--- config.mk ---
export PLATFORM = asap7
export DESIGN_NAME = channel_rr_arbiter_32
export DESIGN_NICKNAME = d
export VERILOG_FILES = /design/src/rtl/channel_rr_arbiter_32.sv
export SDC_FILE = /design/constraint.sdc
export NUM_CORES = 1
export LEC_CHECK = 0
export BUFFER_PORTS_ARGS = -buffer_cell BUFx2_ASAP7_75t_R
export CELL_PAD_IN_SITES_DETAIL_PLACEMENT = 0
export CELL_PAD_IN_SITES_GLOBAL_PLACEMENT = 1
export CORE_MARGIN = 1
export CORE_UTILIZATION = 40
export CORNER = BC
export CTS_CLUSTER_DIAMETER = 25
export DETAILED_ROUTE_END_ITERATION = 8
export PLACE_DENSITY_LB_ADDON = 0.1
export REMOVE_ABC_BUFFERS = 1
export SLEW_MARGIN = 20
export SYNTH_ARGS = -nofsm -noshare
export SYNTH_HDL_FRONTEND = slang
export SYNTH_SLANG_ARGS = --single-unit
--- constraint.sdc ---
# times in ps, capacitances in fF
create_clock -name clk -period 390 [get_ports clk]
set_input_delay 78 -clock clk [delete_from_list [all_inputs] [get_ports clk]]
set_output_delay 78 -clock clk [all_outputs]
set_load 5 [all_outputs]
--- src/rtl/channel_rr_arbiter_32.sv ---
// channel_rr_arbiter_32: 32-requester round-robin channel arbiter with hold-until-Done ownership
// Ports: clk, rst (sync, active-high); Req[31:0] requests; Done releases the owner;
//        Enable gates new grants; Grant[31:0] one-hot, Grant_ID[4:0], Grant_Valid, Timeout pulse.
// Optional: define ARB_TIMEOUT_EN to force release after TIMEOUT_CYCLES busy cycles without Done.
module channel_rr_arbiter_32 #(
    parameter int TIMEOUT_CYCLES = 256
) (
    input  logic        clk,
    input  logic        rst,
    input  logic [31:0] Req,
    input  logic        Done,
    input  logic        Enable,
    output logic [31:0] Grant,
    output logic [4:0]  Grant_ID,
    output logic        Grant_Valid,
    output logic        Timeout
);
    typedef enum logic {IDLE, BUSY} state_t;
    state_t state, state_nx;
    logic [4:0] last, win;
    logic [31:0] cand, masked;
    logic release_now, forced, grant_new;

    function automatic logic [4:0] hi_idx(input logic [31:0] v);
        logic [4:0] idx;
        idx = '0;
        for (int i = 0; i < 32; i++)
            if (v[i]) idx = 5'(i);
        return idx;
    endfunction

    // The current owner never competes on its own release, so it only wins again after an idle cycle.
    always_comb begin
        release_now = (state == BUSY) && (Done || forced);
        cand = (state == BUSY) ? Req & ~Grant : Req;
        masked = cand & ((32'd1 << last) - 32'd1);
        win = (|masked) ? hi_idx(masked) : hi_idx(cand);
        grant_new = Enable && (|cand) && (state == IDLE || release_now);
        state_nx = grant_new ? BUSY : (state == BUSY && !release_now) ? BUSY : IDLE;
    end

    always_ff @(posedge clk) begin
        if (rst) begin
            state <= IDLE;
            Grant <= '0;
            Grant_ID <= '0;
            last <= '0;
        end else begin
            state <= state_nx;
            if (grant_new) begin
                Grant <= 32'd1 << win;
                Grant_ID <= win;
                last <= win;
            end else if (state_nx == IDLE) begin
                Grant <= '0;
                Grant_ID <= '0;
            end
        end
    end

    assign Grant_Valid = (state == BUSY);

`ifdef ARB_TIMEOUT_EN
    logic [15:0] cnt;
    assign forced = (state == BUSY) && !Done && cnt == 16'(TIMEOUT_CYCLES - 1);
    always_ff @(posedge clk) begin
        if (rst) begin
            cnt <= '0;
            Timeout <= 1'b0;
        end else begin
            cnt <= grant_new ? 16'd0 : (state == BUSY && !Done) ? cnt + 16'd1 : cnt;
            Timeout <= forced;
        end
    end
`else
    assign forced = 1'b0;
    assign Timeout = 1'b0;
`endif
endmodule

==> results of run 1 <==
-- cell type report --
class	instances	share of cell area, %
multi-input cells	330	59.9
inverters	45	3.17
well taps	86	4.01
clock buffers	8	2.01
tie cells	1	0.0700
repair buffers	89	10.8
flip-flops and latches	43	20.1
-- flip-flops by register name, indices dropped and copies added (netlist names) --
register / cells
Grant: 32
Grant_ID: 5
Grant_Valid: 1
last: 5
-- cell usage after synthesis (3+ instances only) --
master,n
NAND2x2_ASAP7_75t_R,5
NOR2x1_ASAP7_75t_R,14
INVx1_ASAP7_75t_R,44
AND4x1_ASAP7_75t_R,12
AO211x2_ASAP7_75t_R,3
BUFx3_ASAP7_75t_R,8
OA211x2_ASAP7_75t_R,18
NAND3x1_ASAP7_75t_R,3
OAI21x1_ASAP7_75t_R,37
AND3x1_ASAP7_75t_R,7
OA31x2_ASAP7_75t_R,3
AO221x1_ASAP7_75t_R,3
OR2x2_ASAP7_75t_R,10
NAND2x1_ASAP7_75t_R,19
AND2x2_ASAP7_75t_R,14
AO21x1_ASAP7_75t_R,26
DFFHQNx1_ASAP7_75t_R,43
AOI211x1_ASAP7_75t_R,4
BUFx12f_ASAP7_75t_R,3
OR4x1_ASAP7_75t_R,20
OR3x1_ASAP7_75t_R,19
OA21x2_ASAP7_75t_R,51
BUFx2_ASAP7_75t_R,12
OAI22x1_ASAP7_75t_R,32
AOI21x1_ASAP7_75t_R,8
-- where the power goes --
part,leakage (uW),internal (uW),switching (uW)
Clock,0.00111,85.3,58.1
Combinational,0.0283,159,244
Sequential,0.00710,191,19.9
Total,0.0365,435,322
-- layer usage --
metal  vias to the layer above  global-route usage (%)  wire length, um
M6                           0                       0                0
M3                         262                    17.4              663
M1                        1790                       -                -
M4                          52                    3.04              132
M2                        2589                    23.7              645
M5                           0                    2.50               42
M7                           -                       0                0
-- cell usage in the layout, fill, tap and decap left out, types with 2 or more instances in the layout --
cell type	instances
OR4x1_ASAP7_75t_R	20
OA211x2_ASAP7_75t_R	18
AND2x2_ASAP7_75t_R	14
OR2x2_ASAP7_75t_R	10
NAND2x1_ASAP7_75t_R	19
AO21x1_ASAP7_75t_R	26
NAND3x1_ASAP7_75t_R	3
OAI21x1_ASAP7_75t_R	37
AND4x1_ASAP7_75t_R	12
NAND2x2_ASAP7_75t_R	5
OA31x2_ASAP7_75t_R	3
BUFx2_ASAP7_75t_R	74
NOR2x1_ASAP7_75t_R	14
NAND3x2_ASAP7_75t_R	2
OAI22x1_ASAP7_75t_R	32
AOI21x1_ASAP7_75t_R	8
AO221x1_ASAP7_75t_R	3
AOI211x1_ASAP7_75t_R	4
INVx1_ASAP7_75t_R	44
DFFHQNx1_ASAP7_75t_R	42
OR5x1_ASAP7_75t_R	2
BUFx4_ASAP7_75t_R	5
AO32x1_ASAP7_75t_R	2
OR3x1_ASAP7_75t_R	19
AO31x2_ASAP7_75t_R	2
AND3x1_ASAP7_75t_R	7
AOI221x1_ASAP7_75t_R	2
AO211x2_ASAP7_75t_R	3
OA21x2_ASAP7_75t_R	51
BUFx3_ASAP7_75t_R	16
AOI22x1_ASAP7_75t_R	2
-- worst max-delay path, stage by stage, from the launching register on --
cell,delay [ps]
DFFHQNx2_ASAP7_75t_R,74
BUFx3_ASAP7_75t_R,37
OAI21x1_ASAP7_75t_R,20
AO21x1_ASAP7_75t_R,17
AND4x1_ASAP7_75t_R,25
OA211x2_ASAP7_75t_R,24
AND4x2_ASAP7_75t_R,31
AOI22x1_ASAP7_75t_R,11
AND2x2_ASAP7_75t_R,24
OR3x1_ASAP7_75t_R,55
OAI22x1_ASAP7_75t_R,23
-- through the flow --
stage	utilization [%]	TNS, ps	power, uW	hold slack [ps]	std cells
3_5_place_dp	45.2	0	619	35.1	594
3_3_place_gp	45.2	0	620	34.9	594
2_1_floorplan	-	-1389	540	34.0	419
5_1_grt	46.1	0	781	36.2	602
4_1_cts	46.1	0	760	35.2	602
6_report	46.1	0	757	35.2	602
-- how the worst min path moves through the flow --
stage	cells past startpoint	to	startpoint
floorplan	1	Grant_ID[0]	Grant_ID[0]
global placement	1	Grant_ID[0]	Grant_ID[0]
detailed placement	1	Grant_ID[0]	Grant_ID[0]
CTS	1	Grant_ID[0]	Grant_ID[0]
global route	1	Grant_ID[0]	Grant_ID[0]
finish	1	Grant_ID[0]	Grant_ID[0]
-- logic make-up after synthesis --
logic type	share of synthesized area, %
AOI/OAI and AO/OA	43.4
and+or+nand+nor	24.8
buffers and inverters	8.87
DFF	22.8
other	0.0797
==> results.yml, run 1 <==
final_layout:
  final_net_count: 551
  layout-drive-gt1-share_pct: 41.5
  final_cell_area_um2: 62.5
  fillCellCount: 764
  antenna_diode_instance_count: 0
  layout-area-overhead-vs-synth_pct: 13.9
  seq_area_um2: 12.6
  area_of_the_multi_input_gates_um2: 37.4
grt:
  grt_max_degree: 34
  wire_length_of_the_first_global_routing_pass_um: 2290
  grt.overflow.total: 0
  grt_pass1_vias: 4259
  grt_usage_pct: 9.55
cts:
  cts_clk_pin_slew_worst_paths_ps: 20
  post_cts.repair.setup_buffers: 0
  numClockSinks: 43
  cts.htree.levels: 2
  cts_hold_buffers: 0
  clkLatencyLatePin_ps: 44
  cts.repair.resized: 0
  cts_tree: "built"
  cts_buffers: 5
  cts.root.buffer_cell: "BUFx4_ASAP7_75t_R"
  cts-root-to-sink-buffers: 2
synth:
  synth.ff_latch_count: 43
  synth_area_leader_cell: "DFFHQNx1_ASAP7_75t_R"
  syn-cell-area_um2: 54.9
  synth_top_area_share_pct: 22.8
  postSynthAreaPerCell_um2: 0.123
  fraction_of_registers_with_async_set_reset_pct: 0
  synthDistinctLibCells: 46
  synth.top_cells.by_area: "DFFHQNx1_ASAP7_75t_R 23%, OA21x2_ASAP7_75t_R 9.5%, OAI22x1_ASAP7_75t_R 8.5%"
  synth-main-ff-cell: "DFFHQNx1_ASAP7_75t_R"
  synth_seq_area_share_pct: 22.8
  synth_warnings: 1
  netlist_instances: 446
worst_setup_path:
  crit_required_ps: 421
  timing.reg2reg.worst_path_depth: 10
  startpoint_to_endpoint_class_of_the_critical_path: "flip-flop to flip-flop"
  cp_launch_point: "Grant_Valid"
  path_max_fanout: 23
  r2r_setup_slack_ps: 23
  setup.worst_path.end_class: "flip-flop"
  cp-endpoint: "Grant[14]"
  regToRegStartpoint: "Grant_Valid"
  rr_endpoint: "Grant[14]"
  worstPathArrival_ps: 398
  critical_path.startpoint_type: "flip-flop"
timing:
  fmax_mhz: 2730
  setup_repair_after_global_routing_missed_its_margin: "no"
  post-route-min-period_ps: 367
  timing_hold_violations_final: 0
  setup_ws_ps: 23.3
  max_slew.worst_pin.slew_ps: 141
  finalSetupViolCount: 0
  final_skew_ps: 3.16
  slew_violations: 0
  fin_crit_sh_pct: 94.0
  relSlewSlack_pct: 55.8
status:
  run_status: "complete, no violations"
floorplan:
  floorplan.die_area_um2: 188
  start_util_pct: 40.5
  fp.dieH_um: 13.7
  design.portCount: 75
  die-width_um: 13.7
  number_of_rows_in_the_core_area: 43
  core_area_um2: 135
placed_design:
  place.gp.congestion: 0.605
  detailed_place.area_um2: 61.2
  buffer_ports.inserted: 73
  detailedPlace.worstSlack_ps: 32.2
  hpwlAfterDp_um: 1180
route:
  wire_per_inst_um: 2.46
  firstDrtPassIters: 3
  final_antenna_net_count: 0
  post-route-drc-count: 0
  num_vias: 4693
  drt-vias-per-instance: 7.80
  first_iter_violations: 97
  routed_wl_um: 1480
pwr:
  cellPowerDensity_mw_per_mm2: 12100
  ir_worst_vdd_uv: 4030
  power.leakage_uw: 0.0365
flow_run:
  drv.max_cap_violation_count: 0
worst_hold_path:
  worstHoldPathType: "flip-flop to flip-flop"
Note: power is estimated with default switching activity, not from simulation.
==> inputs of run 2 (changes only) <==
Settings changed: ABC_AREA set to 1, CTS_CLUSTER_DIAMETER 25 to 15.
==> run 2 against run 1 <==
Utilization rose by 0.17 points. Worst hold slack better by 14 ps. Area after synthesis grew 14%. Cell area is 12% higher. Sequential share of layout area fell by 2.1 points. Die area up 12%. Clock skew decreased by 0.81 ps. Critical path type unchanged. Largest power group unchanged.
==> results.yml, run 2 <==
cts:
  cts.root.buffer_cell: "BUFx4_ASAP7_75t_R"
  clkLatencyLatePin_ps: 43
  cts_buffers: 5
  numClockSinks: 43
  cts_tree: "built"
  post_cts.repair.setup_buffers: 0
  cts_hold_buffers: 0
  cts.repair.resized: 0
  cts-root-to-sink-buffers: 2
  cts.htree.levels: 2
  cts_clk_pin_slew_worst_paths_ps: 18
final_layout:
  layout-drive-gt1-share_pct: 31.8
  antenna_diode_instance_count: 0
  final_cell_area_um2: 69.9
  layout-area-overhead-vs-synth_pct: 12.1
  finish.cell_count_without_fillers: 731
  final_cell_mix: "110 x INVx1_ASAP7_75t_R, 75 x AOI21x1_ASAP7_75t_R, 74 x BUFx2_ASAP7_75t_R"
  register_with_the_most_flip_flops: "Grant"
  layout_commonest_cell: "INVx1_ASAP7_75t_R"
  largest_reg_flops: 32
  largestRegisters: "Grant x32, Grant_ID x5, last x5"
  final_net_count: 676
floorplan:
  core_area_um2: 151
  design.portCount: 75
  start_util_pct: 41.3
  die-width_um: 14.5
  number_of_rows_in_the_core_area: 45
  fp.dieH_um: 14.5
  floorplan.die_area_um2: 210
synth:
  synth.top_cells.by_area: "DFFHQNx1_ASAP7_75t_R 20%, AOI21x1_ASAP7_75t_R 14%, NAND3x1_ASAP7_75t_R 8.2%"
  synth_warnings: 1
  synth_top_area_share_pct: 20.1
  synth_seq_area_share_pct: 20.1
  synth_common_cells: "110 x INVx1_ASAP7_75t_R, 75 x AOI21x1_ASAP7_75t_R, 54 x NAND2x1_ASAP7_75t_R"
  synth_area_leader_cell: "DFFHQNx1_ASAP7_75t_R"
  postSynthAreaPerCell_um2: 0.109
  synth.ff_latch_count: 43
  netlist_instances: 571
  post-synth-top-count-cell: "INVx1_ASAP7_75t_R"
  syn-cell-area_um2: 62.4
  fraction_of_registers_with_async_set_reset_pct: 0
  synth-main-ff-cell: "DFFHQNx1_ASAP7_75t_R"
  synthDistinctLibCells: 32
timing:
  timing_hold_violations_final: 0
  slew_violations: 0
  setup_repair_after_global_routing_missed_its_margin: "no"
  fmax_mhz: 2700
  post-route-min-period_ps: 371
  fin_worst_hold_slack_ps: 49.1
  finalSetupViolCount: 0
  setup_tns_final_ps: 0
  fin_crit_sh_pct: 95.1
  max_slew.worst_pin.slew_ps: 126
  final_skew_ps: 2.35
  relSlewSlack_pct: 60.7
route:
  drt-vias-per-instance: 6.46
  firstDrtPassIters: 3
  final_antenna_net_count: 0
  wire_per_inst_um: 1.99
  first_iter_violations: 92
  num_vias: 4721
  post-route-drc-count: 0
  routed_wl_um: 1460
worst_setup_path:
  r2r_setup_slack_ps: 19
  path_max_fanout: 8
  cp_cell_sequence: "INVx2 > NAND2x1 > AND2x2 > AO21x1 > NOR2x1 > NOR2x1 > AND2x2 > AND2x2 > AND5x1 > AND2x4 > AO21x2 > NOR2x2 > INVx5 > OAI21x1 > NOR2x2 > NAND3x1 > AOI21x1"
  crit_required_ps: 421
  startpoint_to_endpoint_class_of_the_critical_path: "flip-flop to flip-flop"
  regToRegStartpoint: "last[3]"
  critical_path.most_common_cell: "AND2x2_ASAP7_75t_R"
  crit_path_largest_cell_delay_ps: 67
  timing.reg2reg.worst_path_depth: 17
  setup.worst_path.end_class: "flip-flop"
  rr_endpoint: "Grant[7]"
  worstPathArrival_ps: 401
  cp-endpoint: "Grant[7]"
  critical_path.startpoint_type: "flip-flop"
  crit_path_top_delay_cell: "DFFHQNx1_ASAP7_75t_R"
  cp_launch_point: "last[3]"
placed_design:
  place.gp.congestion: 0.567
  hpwlAfterDp_um: 1250
  buffer_ports.inserted: 73
  detailed_place.area_um2: 69.1
  dp_cells: 723
pwr:
  power.leakage_uw: 0.0419
  cell_internal_pwr_uw: 496
  power.clock.fraction_pct: 9.5
  share_seq_of_total_power_pct: 20.9
  total_switching_power_uw: 575
  ir_worst_vdd_uv: 6390
  cellPowerDensity_mw_per_mm2: 15300
  netSwitchingFraction_pct: 53.7
  share_comb_of_total_power_pct: 69.6
grt:
  grt.overflow.total: 0
  grt_pass1_vias: 4638
  wire_length_of_the_first_global_routing_pass_um: 2290
  grt_max_degree: 39
  grt_usage_pct: 8.59
status:
  run_status: "complete, no violations"
flow_run:
  drv.max_cap_violation_count: 0
worst_hold_path:
  worstHoldPathType: "flip-flop to flip-flop"
-- run 2: cell families (layout without fill, tap and decap cells) --
logic type | after synthesis | count (layout) | synth area share (%)
simple gates | 193 | 193 | 33.6
compound gates | 187 | 187 | 33.1
buf+inv | 147 | 217 | 13.1
flops | 43 | 43 | 20.1
other cells | 1 | 1 | 0.0701
-- run 2: power groups by stage --
stage / Sequential, uW / Clock (uW) / Combinational, uW
6_report: 223 / 102 / 746
4_1_cts: 224 / 103 / 752
2_1_floorplan: 231 / 0 / 620
3_5_place_dp: 230 / 0 / 751
3_3_place_gp: 230 / 0 / 750
5_1_grt: 225 / 107 / 780
-- run 2: area by class of cell --
| type | count | area (um2) |
|---|---|---|
| Fill cell | 875 | 81.0 |
| Multi-Input combinational cell | 380 | 41.6 |
| Sequential cell | 43 | 12.5 |
| Timing Repair Buffer | 86 | 6.58 |
| Inverter | 123 | 5.67 |
| Tap cell | 90 | 2.62 |
| Clock buffer | 8 | 0.816 |
| Tie cell | 1 | 0.0437 |
-- run 2: routing by layer --
metal	up-vias	GRT usage [%]	wire, um
M6	0	0	0
M5	0	2.65	62
M3	159	17.2	715
M1	1953	-	-
M4	62	1.87	65
M2	2547	19.8	613
M7	-	0	0
-- run 2: critical path: cells and delay by family, from the launching register on --
family | cells | cell delay [ps]
compound gates | 4 | 59
flops | 1 | 67
buf+inv | 2 | 36
simple gates | 11 | 189
-- run 2: worst min path at each step --
stage / from / end / slack [ps] / cells past startpoint
global placement: Grant_ID[0] / Grant_ID[0] / 48 / 3
detailed placement: Grant_ID[3] / Grant_ID[3] / 49 / 3
global route: Grant_ID[0] / Grant_ID[0] / 52 / 3
finish: Grant_ID[0] / Grant_ID[0] / 49 / 3
floorplan: last[0] / last[0] / 56 / 2
CTS: Grant_ID[0] / Grant_ID[0] / 49 / 3
-- run 2: metrics by stage --
step | utilization [%] | worst slack, ps | total power (uW)
after floorplan | - | -42.6 | 851
after global placement | 45.8 | 18.7 | 981
after detailed placement | 45.8 | 15.9 | 981
after CTS | 46.3 | 20.6 | 1080
after global routing | 46.3 | 7.81 | 1110
final | 46.3 | 19.1 | 1070
